--- config.mk ---
export PLATFORM = asap7
export DESIGN_NAME = spram_arbiter
export DESIGN_NICKNAME = d
export VERILOG_FILES = /design/src/rtl/soc_pkg.sv /design/src/rtl/rr_pick2.sv /design/src/rtl/spram_arbiter.sv
export SDC_FILE = /design/constraint.sdc
export NUM_CORES = 1
export LEC_CHECK = 0
export ABC_CLOCK_PERIOD_IN_PS = 370
export BUFFER_PORTS_ARGS = -buffer_cell BUFx2_ASAP7_75t_R
export CAP_MARGIN = 20
export CORE_AREA = 2.5 2.5 13.1 13.3
export CORNER = BC
export CTS_CLUSTER_DIAMETER = 8
export DETAILED_ROUTE_END_ITERATION = 10
export DIE_AREA = 0 0 15.6 15.8
export PLACE_DENSITY = 0.88
export REMOVE_ABC_BUFFERS = 1
export SLEW_MARGIN = 10
export SYNTH_ARGS = -nofsm -noshare
export SYNTH_HDL_FRONTEND = slang
export SYNTH_SLANG_ARGS = --single-unit
--- constraint.sdc ---
# times in ps, capacitances in fF
create_clock -name clk -period 370 [get_ports clk]
set_clock_uncertainty 10 [all_clocks]
set_input_delay 37 -clock clk [delete_from_list [all_inputs] [get_ports clk]]
set_output_delay 37 -clock clk [all_outputs]
set_load 1 [all_outputs]
--- src/rtl/soc_pkg.sv ---
// ---------------------------------------------------------------------------
// soc_pkg
//   Shared definitions for the SoC memory subsystem.
//   SPRAM_ADDR_W / SPRAM_DATA_W : geometry of the 128KB single-port SPRAM
//                                 (byte address width, data word width).
//   arb_state_e                 : sequencer states of the SPRAM arbiter.
// ---------------------------------------------------------------------------
package soc_pkg;

  localparam int SPRAM_ADDR_W = 17;
  localparam int SPRAM_DATA_W = 32;

  // Encoding 2'd3 is unused; the arbiter recovers from it to ST_IDLE.
  typedef enum logic [1:0] {
    ST_IDLE  = 2'd0,
    ST_ISSUE = 2'd1,
    ST_RESP  = 2'd2
  } arb_state_e;

endpackage

--- src/rtl/rr_pick2.sv ---
// ---------------------------------------------------------------------------
// rr_pick2
//   Combinational two-way winner selection.
//   Ports:
//     valid[1:0] in  : request lines of port 0 / port 1
//     ptr        in  : round-robin pointer, port favoured on a tie
//     fixed      in  : 1 = port 0 always wins a tie, ptr ignored
//     gnt        out : index of the winning port (0 when nothing requests)
//     any        out : at least one request present
// ---------------------------------------------------------------------------
module rr_pick2 (
  input  logic [1:0] valid,
  input  logic       ptr,
  input  logic       fixed,
  output logic       gnt,
  output logic       any
);

  always_comb begin
    any = |valid;
    gnt = 1'b0;
    if (valid == 2'b11) begin
      // Tie: the pointer decides unless fixed priority is in force.
      gnt = fixed ? 1'b0 : ptr;
    end else if (valid == 2'b10) begin
      gnt = 1'b1;
    end
  end

endmodule

--- src/rtl/spram_arbiter.sv ---
// ---------------------------------------------------------------------------
// spram_arbiter
//   Two-port arbiter and sequencer in front of the 32k x 32 single-port
//   SPRAM. Each access runs IDLE -> ISSUE -> RESP -> IDLE, one access at a
//   time. Memory-side controls are registered; read data is passed straight
//   from the SPRAM to the winning master during RESP.
//   Ports:
//     clk, resetn          : clock, asynchronous active-low reset
//     rN_valid/addr/wdat/we: request from master N (we == 0 means read)
//     rN_ready             : one-cycle completion pulse to master N
//     rN_rdat              : read data, non-zero only while rN_ready
//     mem_sel/we/addr/wdat : registered SPRAM controls
//     mem_rdat             : SPRAM read data, valid the cycle after mem_sel
//     busy                 : an access is in ISSUE or RESP
//   Parameters:
//     ADDR_W     : byte address width forwarded to the memory
//     FIXED_PRIO : 0 round-robin on a tie, 1 port 0 always wins a tie
// ---------------------------------------------------------------------------
module spram_arbiter
  import soc_pkg::*;
#(
  parameter int ADDR_W     = SPRAM_ADDR_W,
  parameter bit FIXED_PRIO = 1'b0
) (
  input  logic                    clk,
  input  logic                    resetn,

  input  logic                    r0_valid,
  input  logic [ADDR_W-1:0]       r0_addr,
  input  logic [SPRAM_DATA_W-1:0] r0_wdat,
  input  logic [3:0]              r0_we,
  output logic                    r0_ready,
  output logic [SPRAM_DATA_W-1:0] r0_rdat,

  input  logic                    r1_valid,
  input  logic [ADDR_W-1:0]       r1_addr,
  input  logic [SPRAM_DATA_W-1:0] r1_wdat,
  input  logic [3:0]              r1_we,
  output logic                    r1_ready,
  output logic [SPRAM_DATA_W-1:0] r1_rdat,

  output logic                    mem_sel,
  output logic [3:0]              mem_we,
  output logic [ADDR_W-1:0]       mem_addr,
  output logic [SPRAM_DATA_W-1:0] mem_wdat,
  input  logic [SPRAM_DATA_W-1:0] mem_rdat,

  output logic                    busy
);

  arb_state_e              state_q, state_d;
  logic                    gnt_q, gnt_d;
  logic                    rr_ptr_q, rr_ptr_d;
  logic                    mem_sel_q, mem_sel_d;
  logic [3:0]              mem_we_q, mem_we_d;
  logic [ADDR_W-1:0]       mem_addr_q, mem_addr_d;
  logic [SPRAM_DATA_W-1:0] mem_wdat_q, mem_wdat_d;

  logic pick_gnt;
  logic pick_any;

  rr_pick2 u_pick (
    .valid ({r1_valid, r0_valid}),
    .ptr   (rr_ptr_q),
    .fixed (FIXED_PRIO),
    .gnt   (pick_gnt),
    .any   (pick_any)
  );

  // Next-state and memory-control logic. mem_sel defaults low so it is only
  // ever high for the single ISSUE cycle; address and write data hold their
  // last value between accesses.
  always_comb begin
    state_d    = state_q;
    gnt_d      = gnt_q;
    rr_ptr_d   = rr_ptr_q;
    mem_sel_d  = 1'b0;
    mem_we_d   = mem_we_q;
    mem_addr_d = mem_addr_q;
    mem_wdat_d = mem_wdat_q;

    case (state_q)
      ST_IDLE: begin
        if (pick_any) begin
          state_d    = ST_ISSUE;
          gnt_d      = pick_gnt;
          mem_sel_d  = 1'b1;
          mem_we_d   = pick_gnt ? r1_we   : r0_we;
          mem_addr_d = pick_gnt ? r1_addr : r0_addr;
          mem_wdat_d = pick_gnt ? r1_wdat : r0_wdat;
        end
      end

      ST_ISSUE: begin
        state_d  = ST_RESP;
        mem_we_d = 4'b0000;
      end

      ST_RESP: begin
        // The port just served loses the next tie.
        rr_ptr_d = ~gnt_q;
        state_d  = ST_IDLE;
      end

      default: begin
        state_d    = ST_IDLE;
        gnt_d      = 1'b0;
        rr_ptr_d   = 1'b0;
        mem_we_d   = 4'b0000;
        mem_addr_d = '0;
        mem_wdat_d = '0;
      end
    endcase
  end

  // State and memory-control registers; reset abandons any access in flight.
  always_ff @(posedge clk or negedge resetn) begin
    if (!resetn) begin
      state_q    <= ST_IDLE;
      gnt_q      <= 1'b0;
      rr_ptr_q   <= 1'b0;
      mem_sel_q  <= 1'b0;
      mem_we_q   <= 4'b0000;
      mem_addr_q <= '0;
      mem_wdat_q <= '0;
    end else begin
      state_q    <= state_d;
      gnt_q      <= gnt_d;
      rr_ptr_q   <= rr_ptr_d;
      mem_sel_q  <= mem_sel_d;
      mem_we_q   <= mem_we_d;
      mem_addr_q <= mem_addr_d;
      mem_wdat_q <= mem_wdat_d;
    end
  end

  // Response side: ready and read data are decoded from the state so the
  // SPRAM output reaches the master in the same cycle it appears.
  always_comb begin
    r0_ready = (state_q == ST_RESP) && !gnt_q;
    r1_ready = (state_q == ST_RESP) &&  gnt_q;
    r0_rdat  = r0_ready ? mem_rdat : '0;
    r1_rdat  = r1_ready ? mem_rdat : '0;
    busy     = (state_q == ST_ISSUE) || (state_q == ST_RESP);
  end

  assign mem_sel  = mem_sel_q;
  assign mem_we   = mem_we_q;
  assign mem_addr = mem_addr_q;
  assign mem_wdat = mem_wdat_q;

endmodule

==> metrics list, run 1 <==
- Highest-delay cell along the critical path: AND3x1
- After detailed routing, the average wire length per cell comes to 2.62 um.
- Pin placement for this block handled 263 I/O pins.
* Total number of H-tree levels: 3
- Setup violations remaining at the end of the flow were counted as 0.
- The largest single stage delay on the critical path is 79 ps.
- For this run, design rule violations remaining after detail routing come to 0.
* Antenna diode count: 0
* # port buffers: 262
* Area overhead of the layout relative to synthesis: 50.3%
- For this block, the initial DRC count from the detailed router was 302.
- Detailed Place HPWL: 1.65 mm
- The initial utilization of the core area, before any placement, comes to 48.1%.
* Gpl congestion: 0.560
- Setup repair after global routing missed its margin: no
- Yosys cell types: 20
- Core footprint: 111 um2
* Chip Width: 15.6 um
- The post-route netlist has 60.3% of its cells at a drive strength greater than 1.
* Mean Syn Cell Area: 0.135 um2
- Hold-fix buffers at CTS: 53
- 1st-pass router iterations: 5
- Post-synthesis instance total: 394
- The count of final max-slew check failures came to 0.
- Clock latency on the worst-skew pair, taken at its later pin, is 45 ps.
* Total power consumption of the routed design: 0.00148 W
* TritonCTS clock tree: done
* Final net count: 890
- No sink is reached through more buffers than the 2 on the longest clock path.
- Area share of the leading cell type in the synthesized netlist: 41.2%
- Entering global routing, the biggest net connects 59 pins.
- Clock tree synthesis inserted a total of 9 buffers.
* Status: finished, final reports clean
- Data arrives at the worst endpoint at 268 ps.
- Maximum fanout along the worst path: 34
- The tool flagged a number of max-cap violations equal to 0.
- Post-Syn Area: 53.3 um2
- Class of the tightest hold or removal check: in -> reg
- Synth area leaders: DFFASRHQNx1, AO221x2, AND2x2
* Antenna viol nets, final: 0
- At the worst endpoint, the required time is 323 ps.
* Post-cts resize count: 0
- Buffers added to address setup during post-CTS repair amount to 0.
- Worst supply voltage drop on vdd: 7.31 mV
- Buffer cell driving the clock tree root: BUFx2
* Minimum clock period after layout: 315 ps
- Lkg Pwr: 40.3 nW
- Critical path launch point type: flip-flop
* Register clock-pin slew on the reported worst setup and hold paths: 22 ps
- Via count: 5623
* Synth Register Bits: 58
* Capturing element type of the critical path: output pin
* Number of rows created at floorplan: 39
* CP cell instances: INVx1 > AND3x1 > AND2x2 > BUFx2
- Global routing consumed, over all layers together, 10.2% of the routing resources.
- The floorplan step defined a die boundary enclosing 246 um2.
* Overall die height: 15.8 um
- Sequential share of the synthesized area: 41.2%
* Routed Wire Length: 2.17 mm
- Measured against its own limit, the worst slew margin works out to 39.1%.
* Avg Vias per Cell: 6.78
- Vias in the first global route: 5258
* Yosys warning count: 1
- Setup total negative slack on the finished layout was measured at 0 ps.
- Upper clock frequency limit: 3170 MHz
- Power per unit of standard cell area: 18400 nW/um2
- For the pin with the worst max-slew slack, the measured transition is 195 ps.
- Counting every sink on the clock net gives 58.
- Remaining global-route overflow: 0
- The final critical path takes up 85.2% of the cycle.
- Path type of the worst setup path: reg -> out
* Hold violation total from the final report: 0
- The synthesized design spends more area on one cell type than any other, namely DFFASRHQNx1.
* Global-route wire length before repair: 3.13 mm
==> stage by stage <==
stage / setup WS [ps] / utilization, % / hold slack, ps / cell area (um2) / cells
finish: 54.8 / 72.3 / 3.67 / 80.2 / 829
global route: 47.1 / 72.3 / 0.291 / 80.2 / 829
CTS: 59.3 / 71.9 / 1.10 / 79.8 / 823
detailed placement: 110 / 67.1 / 45.5 / 74.4 / 756
global placement: 119 / 67.1 / 43.4 / 74.4 / 756
floorplan: 79.7 / - / 10.1 / 52.5 / 412
==> routing by layer <==
layer / wire (um) / track usage (%) / up-vias
M4: 471 / 9.01 / 151
M2: 629 / 18.9 / 2764
M3: 875 / 17.7 / 698
M5: 194 / 5.06 / 2
M7: 0 / 0 / -
M6: 0 / 0 / 0
M1: - / - / 2008
==> logic make-up (layout without fill, tap and decap cells) <==
logic type / count (synthesis) / after routing / share of synthesized area [%]
and+or+nand+nor: 177 / 177 / 30.5
buffers and inverters: 99 / 399 / 11.2
AOI/OAI and AO/OA: 58 / 58 / 16.8
DFF: 58 / 58 / 41.2
other: 1 / 58 / 0.0820
xor gates and xnor gates: 1 / 1 / 0.301
==> cell type report <==
cell class / instances / area (um2)
clock buffers: 13 / 1.37
tie cells: 58 / 2.54
inverters: 60 / 2.67
clock inverters: 1 / 0.0875
well taps: 78 / 2.27
multi-input cells: 236 / 25.4
repair buffers: 325 / 23.9
fillers: 518 / 30.7
flip-flops and latches: 58 / 22.0
==> flip-flops by register name (all words and copies together), names as in the netlist <==
name      cells
mem_wdat     32
mem_addr     17
mem_we        4
state_q       2
gnt_q         1
mem_sel       1
rr_ptr_q      1
==> critical path, delay by kind of cell (launching register included) <==
family	cells	cell delay, ps
simple gates	2	110
buf+inv	2	37
flops	1	65
==> final timing paths <==
| path | startpoint | end | slack, ps | depth (start not counted) |
|---|---|---|---|---|
| setup / recovery | state_q[1] | r0_rdat[28] | 55 | 4 |
| hold / removal | r1_we[0] | mem_we[0] | 4 | 3 |
| setup reg to reg | state_q[0] | mem_addr[1] | 130 | 3 |
| hold reg to reg | rr_ptr_q | rr_ptr_q | 46 | 2 |
| max in group asynchronous | resetn | mem_wdat[6] | 295 | 1 |
| min in group asynchronous | resetn | mem_wdat[19] | 13 | 1 |
==> layout by cell type (no fill, tap or decap) <==
master / n
AO221x2: 45
BUFx8: 1
TIEHIx1: 58
OAI21x1: 2
AND2x4: 1
NOR2x1: 51
AND3x1: 10
DFFASRHQNx1: 58
NAND2x1: 1
AND4x1: 49
AO32x1: 1
NOR2x2: 1
AND2x2: 64
AO221x1: 8
BUFx3: 2
OA211x2: 1
BUFx6f: 2
BUFx2: 331
AO21x1: 1
XOR2x2: 1
BUFx12: 2
INVx1: 59
INVx4: 2
==> synthesized netlist by cell type, drive strengths merged <==
cell type and n:
XOR2 1, TIEHI 1, NAND2 1, AND4 49, AND3 10, BUF 39
INV 60, DFFASRHQN 58, NOR2 52, AO21 1, OA211 1, AND2 65
OAI21 2, AO221 53, AO32 1
==> report_power, final <==
group / switching (W) / internal [W]
sequential: 0.0000940 / 0.000379
combinational: 0.000399 / 0.000435
clock: 0.0000855 / 0.0000855
total: 0.000578 / 0.000900
Power figures use the tool's default switching activity.
==> run 2: changes to the inputs <==
--- a/config.mk
+++ b/config.mk
@@ -6,14 +6,15 @@
 export NUM_CORES = 1
 export LEC_CHECK = 0
 export ABC_CLOCK_PERIOD_IN_PS = 370
-export BUFFER_PORTS_ARGS = -buffer_cell BUFx2_ASAP7_75t_R
 export CAP_MARGIN = 20
-export CORE_AREA = 2.5 2.5 13.1 13.3
+export CORE_AREA = 2.5 2.5 11.5 11.7
 export CORNER = BC
 export CTS_CLUSTER_DIAMETER = 8
 export DETAILED_ROUTE_END_ITERATION = 10
-export DIE_AREA = 0 0 15.6 15.8
-export PLACE_DENSITY = 0.88
+export DIE_AREA = 0 0 14 14.2
+export DONT_BUFFER_PORTS = 1
+export MAX_ROUTING_LAYER = M5
+export PLACE_DENSITY = 0.86
 export REMOVE_ABC_BUFFERS = 1
 export SLEW_MARGIN = 10
 export SYNTH_ARGS = -nofsm -noshare
==> run 2 against run 1 <==
- wire length is 9.3% lower
- count of clock-buffer cells in the layout stayed put
- maximum frequency is 5.5% higher
- critical endpoint is now r0_rdat[11]
==> metrics list, run 2 (synthesis gave the netlist of run 1 again) <==
* Capturing element type of the critical path: output pin
- The pin slew with the least headroom to its limit is 211 ps (+16.2 ps).
- Pin count of the biggest net entering global routing: 59 (unchanged)
- The net total in the final layout was 676 (-24%).
- The count of final max-slew check failures was 0 (unchanged).
* Total setup buffers inserted after CTS: 0 (unchanged)
- The placed cell area was 54.9 um2 (-26%).
- 1st-pass router iterations: 4 (-1)
* CP cell instances: INVx1 > AND3x1 > AND2x2
- The deepest clock path buffer count was 2 (unchanged).
- The die width came to 14 um (-10%).
- The pre-CTS setup slack is 126 ps (+15.6 ps).
- Antenna diode count: 0 (unchanged)
- TritonCTS built the clock tree.
* Overall die height: 14.2 um (-10%)
* # port buffers: 0 (-100%)
- Worst path buffer plus inverter count: 1 (-1)
- Most common library cell in the layout ignoring fill and taps: BUFx2
- Class of the tightest hold or removal check: in -> reg
* Worst supply voltage drop on vdd: 5.35 mV (-27%)
* Highest-delay cell along the critical path: AND3x1
- Routed Wire Length: 1.97 mm (-9.3%)
- Effective utilization at floorplan: 67.2% (+19 points)
- The number of standard-cell rows in the floorplan came to 33 (-15%).
* Top-Level Pins: 263 (unchanged)
- The total of endpoints with negative setup slack in the final report is 0 (unchanged).
- The critical path is of the reg -> out type.
* Die Footprint: 199 um2 (-19%)
* Detailed Place HPWL: 1.39 mm (-15%)
- Hold violation total from the final report: 0 (unchanged)
* Vias in the first global route: 4285 (-19%)
- Violation count after the first detailed-routing iteration: 232 (-23%)
* Clock buffers created by TritonCTS: 9 (unchanged)
- The share of the core filled with cells in the final layout came to 81.0% (+8.6 points).
* Number of max-capacitance violations reported: 0 (unchanged)
* Status: finished, final reports clean
* Minimum setup slack in the final design: 71.2 ps (+16.5 ps)
* Via count: 4842 (-14%)
* Setup repair after global routing missed its margin: no
- Headroom to the max-slew limit: 34.0% (-5.1 points)
* Maximum fanout along the worst path: 34 (unchanged)
- Aggregate negative setup slack: 0 ps (unchanged)
- The clock latency at the later pin of the worst-skew pair is 44 ps (about the same).
- The total leakage power is 29.7 nW (-26%).
* Highest-count cells in the layout ignoring fill and taps: BUFx2, AND2x2, INVx1, DFFASRHQNx1, TIEHIx1
- Overall Global Routing Usage: 14.2% (+4.0 points)
* Delay of the slowest cell on the worst path: 81 ps (+2 ps)
* Residual DRC: 0 (unchanged)
* Global-route wire length before repair: 2.65 mm (-15%)
- Buffer cell driving the clock tree root: BUFx2
* Remaining global-route overflow: 0 (unchanged)
- The average wire length per cell after detail routing was 3.27 um (+25%).
- Gpl congestion: 0.591 (+5.6%)
- Cell family with most CP delay: simple AND/OR/NAND/NOR gates
- STA classifies the critical path startpoint as a flip-flop.
- The area of the core was 79.4 um2 (-28%).
- Antenna viol nets, final: 0 (unchanged)
* Number of flip-flops in the largest register: 32 (unchanged)
- The clock input transition at the sequential cells of the worst setup and hold paths came to 23 ps (about the same).
* Total non-filler cell area in the finished layout: 64.3 um2 (-20%)
- The post-layout minimum cycle time was 299 ps (-16.5 ps).
- The total power divided by cell area is 22300 nW/um2 (+21%).
- The maximum operating frequency is 3350 MHz (+5.5%).
- The portion of the clock cycle consumed by the worst path in the final layout is 80.7% (-4.4 points).
- The required time at the worst-slack endpoint is 323 ps (about the same).
* Total number of H-tree levels: 3 (unchanged)
* Fraction of layout instances using a drive strength above 1: 44.5% (-16 points)
* CTS sink cnt: 58 (unchanged)
* Area overhead of the layout relative to synthesis: 20.5%
- The average vias per placed instance came to 8.03 (+18%).
- The data arrival time of the worst path was 252 ps (-16 ps).
[run 2: cell types whose count changed in the layout (fill, tap and decap cells not counted)]
cell    delta
BUFx8      +1
BUFx2    -214
INVx3      +1
BUFx6f     -1
INVx4      -1
[run 2: metrics by stage]
stage                     instances  total power [W]  hold slack, ps
after detailed placement        481          0.00108            13.4
after floorplan                 412         0.000997            10.1
final                           603          0.00143            3.62
after global routing            603          0.00148           0.894
after CTS                       596          0.00140           -10.3
after global placement          481          0.00108            14.3
[run 2: area by class of cell]
class	instances	area (um2)
fillers	361	15.1
repair buffers	111	8.19
multi-input cells	236	25.4
inverters	60	2.67
clock inverters	1	0.0729
tie cells	58	2.54
clock buffers	13	1.47
flip-flops and latches	58	22.0
well taps	66	1.92
[run 2: worst paths after layout]
path	from	to	slack [ps]	cells after the start
hold reg to reg	rr_ptr_q	rr_ptr_q	44	2
min in group asynchronous	resetn	mem_addr[5]	9	1
setup / recovery	state_q[1]	r0_rdat[11]	71	3
setup reg to reg	state_q[0]	mem_wdat[17]	112	4
hold / removal	r1_wdat[21]	mem_wdat[21]	4	3
max in group asynchronous	resetn	mem_addr[16]	287	1
[run 2: what timing repair did]
action,in CTS,in global routing
hold buffers,101,7
resized for setup,0,0
hold endpoints to repair,112,4
[run 2: where the power goes]
group | total (W) | switching [W] | leakage, nW | internal, W
registers | 0.000472 | 0.0000931 | 6.50 | 0.000379
logic | 0.000783 | 0.000385 | 22.0 | 0.000398
clock network | 0.000177 | 0.0000832 | 1.20 | 0.0000939
total | 0.00143 | 0.000561 | 29.7 | 0.000871
[run 2: worst reg2reg max path: stages, from the launching register on]
cell,delay (ps)
DFFASRHQNx1,73
AND2x4,26
OA211x2,59
AO221x2,62
BUFx2,14
[run 2: metal layers]
metal	routed length [um]	vias up	GRT usage [%]
M4	392	174	7.87
M1	-	1580	-
M3	865	659	20.6
M7	0	-	-
M5	235	0	7.19
M2	475	2429	18.5
M6	0	0	-
==> run 3: changes to the inputs <==
--- a/config.mk
+++ b/config.mk
@@ -5,16 +5,16 @@
 export SDC_FILE = /design/constraint.sdc
 export NUM_CORES = 1
 export LEC_CHECK = 0
-export ABC_CLOCK_PERIOD_IN_PS = 370
+export ABC_CLOCK_PERIOD_IN_PS = 290
 export CAP_MARGIN = 20
-export CORE_AREA = 2.5 2.5 11.5 11.7
+export CORE_AREA = 2.5 2.5 11.9 12.1
 export CORNER = BC
 export CTS_CLUSTER_DIAMETER = 8
 export DETAILED_ROUTE_END_ITERATION = 10
-export DIE_AREA = 0 0 14 14.2
+export DIE_AREA = 0 0 14.4 14.6
 export DONT_BUFFER_PORTS = 1
 export MAX_ROUTING_LAYER = M5
-export PLACE_DENSITY = 0.86
+export PLACE_DENSITY = 0.8
 export REMOVE_ABC_BUFFERS = 1
 export SLEW_MARGIN = 10
 export SYNTH_ARGS = -nofsm -noshare
==> constraint.sdc (replaced) <==
# times in ps, capacitances in fF
create_clock -name clk -period 290 [get_ports clk]
set_clock_uncertainty 10 [all_clocks]
set_input_delay 29 -clock clk [delete_from_list [all_inputs] [get_ports clk]]
set_output_delay 29 -clock clk [all_outputs]
set_load 1 [all_outputs]
==> run 3 against run 2 <==
- the run now ends with negative hold slack unresolved
- utilization up 1.0 points
- sequential power rose by 26%
- global-route usage fell by 0.96 points
- setup slack got worse by 38 ps
- first-iteration DRC count grew 13%
- critical path type is now reg -> reg
- critical endpoint is now mem_wdat[17]
==> metrics list, run 3 (synthesis gave the netlist of run 1 again) <==
- Combined flip-flop and latch cell area: 22.0 um2 (unchanged)
- The clock period could shrink to 256 ps.
- The cell count after placement came to 487 (+1.2%).
- Routed wire length per instance: 3.11 um (-4.8%)
- The final instance area was 70.3 um2 (+9.4%).
* Maximum fanout along the worst path: 51 (+50%)
* Global-route wire length before repair: 2.65 mm (about the same)
- The number of nets still failing antenna checks after routing was 0 (unchanged).
* Worst path buffer plus inverter count: 3 (+2)
- The number of global-route vias before repair is 4277 (-0.19%).
- Headroom to the max-slew limit: 39.1% (+5.1 points)
- The initial cell density of the core was 62.2% (-5.0 points).
- Die Footprint: 210 um2 (+5.8%)
* Hold violation total from the final report: 1 (+1)
- Number of cells in the finished layout apart from fillers: 687 (+14%)
- Number of rows created at floorplan: 34 (+3.0%)
* TritonCTS clock tree: done
- The count of buffers inserted at the top-level ports came to 0 (unchanged).
* Core footprint: 85.8 um2 (+8.0%)
- The net total in the final layout came to 757 (+12%).
* Top-Level Pins: 263 (unchanged)
* 1st-pass router iterations: 4 (unchanged)
- Fraction of layout instances using a drive strength above 1: 51.9% (+7.4 points)
* Setup repair after global routing missed its margin: no
- Most common library cell in the layout ignoring fill and taps: BUFx2
- Total setup buffers inserted after CTS: 0 (unchanged)
- The total power divided by cell area came to 27500 nW/um2 (+23%).
* Most used cell along the critical path: BUFx2
- The count of inserted antenna diode cells is 0 (unchanged).
- Remaining global-route overflow: 0 (unchanged)
* Delay of the slowest cell on the worst path: 66 ps (-15 ps)
- Clock buffers created by TritonCTS: 9 (unchanged)
* Number of flip-flops in the largest register: 32 (unchanged)
- Path type of the worst setup path: reg -> reg
- Total power consumption of the routed design: 0.00193 W (+35%)
* Gpl congestion: 0.603 (+2.0%)
* Overall die height: 14.6 um (+2.8%)
- The min-delay analysis places its worst path in the category in -> reg.
* Worst Max-Slew Pin Slew: 195 ps (-16.4 ps)
* Area overhead of the layout relative to synthesis: 31.8%
- Area used by multi-input combinational logic: 25.4 um2 (unchanged)
- The H-tree depth was 3 (unchanged).
- The detailed-route wire length is 2.14 mm (+8.5%).
- Derived from the worst setup path, the maximum achievable clock frequency is 3900 MHz.
- Detailed Place HPWL: 1.41 mm (+1.4%)
- The final setup TNS is 0 ps (unchanged).
- Highest-delay cell along the critical path: DFFASRHQNx1
- The worst hold slack across all endpoints was -1.07 ps (-4.69 ps).
* Number of buffers on the longest clock path: 2 (unchanged)
- Violation count after the first detailed-routing iteration: 262 (+13%)
- The pre-CTS setup slack is 73.3 ps (-52.5 ps).
- Final number of setup-violating endpoints: 0 (unchanged)
- Period Utilization, post-route: 88.4%
* Register clock-pin slew on the reported worst setup and hold paths: 25 ps (+2 ps)
* Status: finished, violations left
- The data arrival time of the worst path is 279 ps (+27 ps).
* Pin count of the biggest net entering global routing: 59 (unchanged)
* Highest-count cells in the layout ignoring fill and taps: BUFx2, AND2x2, INVx1, DFFASRHQNx1, TIEHIx1
* Lkg Pwr: 33.4 nW (+13%)
* Cell area after placement: 55.3 um2 (+0.74%)
* Buffer cell driving the clock tree root: BUFx2
- Cell family with most CP delay: flip-flops
- STA classifies the critical path endpoint as a flip-flop.
- The average vias per placed instance came to 7.59 (-5.5%).
* Violated checks: negative hold slack
* Number of max-capacitance violations reported: 0 (unchanged)
- Number of fillers in the final layout: 351 (-2.8%)
- Worst supply voltage drop on vdd: 9.83 mV (+84%)
- The die width is 14.4 um (+2.9%).
- The via count is 5211 (+7.6%).
- The worst setup path is launched from a flip-flop.
- Req. time, crit path: 313 ps (-10 ps)
- The final routed DRC violation total is 0 (unchanged).
- The total routing resource utilization after global routing is 13.2% (-0.96 points).
- CP cell instances: AND2x4 > OAI21x1 > BUFx3 > AO221x2 > BUFx2 > BUFx2
* CTS sink cnt: 58 (unchanged)
- The setup slack after layout is 33.6 ps (-37.7 ps).
* Max-slew violation count: 0 (unchanged)
- Worst-skew pair later-pin latency: 44 ps (about the same)
run 3: cell count changes in the layout (fill, tap and decap cells not counted):
cell / delta
BUFx2: +77
INVx4: +2
BUFx3: +4
BUFx8: -1
run 3: metrics by stage:
step	hold slack [ps]	util, %
CTS	-20.5	74.8
global placement	6.80	64.4
finish	-1.07	82.0
global route	-1.00	82.0
detailed placement	5.88	64.4
floorplan	2.10	-
run 3: timing repair:
action                                 4_1_cts  5_1_grt
resized for setup                            0        0
endpoints found under the hold margin      112       54
hold buffers                               101       84
run 3: worst paths after layout:
path / start / endpoint / slack (ps) / cells past startpoint
max in group asynchronous: resetn / mem_wdat[9] / 220 / 1
worst max-delay path: state_q[1] / mem_wdat[17] / 34 / 6
worst min-delay path: r0_valid / mem_sel / -1 / 2
worst min register to register: gnt_q / gnt_q / 46 / 2
worst max register to register: state_q[1] / mem_wdat[17] / 34 / 6
min in group asynchronous: resetn / mem_wdat[12] / 6 / 1
run 3: routing by layer:
metal | GRT usage (%) | vias to the layer above | routed length, um
M7 | - | - | 0
M6 | - | 0 | 0
M5 | 7.48 | 0 | 275
M4 | 7.77 | 194 | 416
M3 | 17.7 | 758 | 892
M2 | 17.9 | 2516 | 550
M1 | - | 1743 | -
run 3: worst reg2reg max path, delay by kind of cell (launching register included):
kind	cells	stage delay, ps
AO/OA/AOI/OAI	2	77
buffers and inverters	3	65
AND/OR/NAND/NOR	1	27
flip-flops	1	66
run 3: cell type report:
| cell class | count | area share, % |
|---|---|---|
| clock inverters | 3 | 0.353 |
| flip-flops and latches | 58 | 31.3 |
| well taps | 68 | 2.82 |
| tie cells | 58 | 3.61 |
| multi-input cells | 236 | 36.2 |
| repair buffers | 192 | 20.1 |
| clock buffers | 12 | 1.85 |
| inverters | 60 | 3.80 |
run 3: report_power, final:
part           total [W]  internal (W)  switching (W)  leakage, nW
sequential      0.000597      0.000483       0.000113         6.50
clock           0.000226      0.000109       0.000117         1.18
combinational    0.00111      0.000577       0.000531         25.7
total            0.00193       0.00117       0.000761         33.4
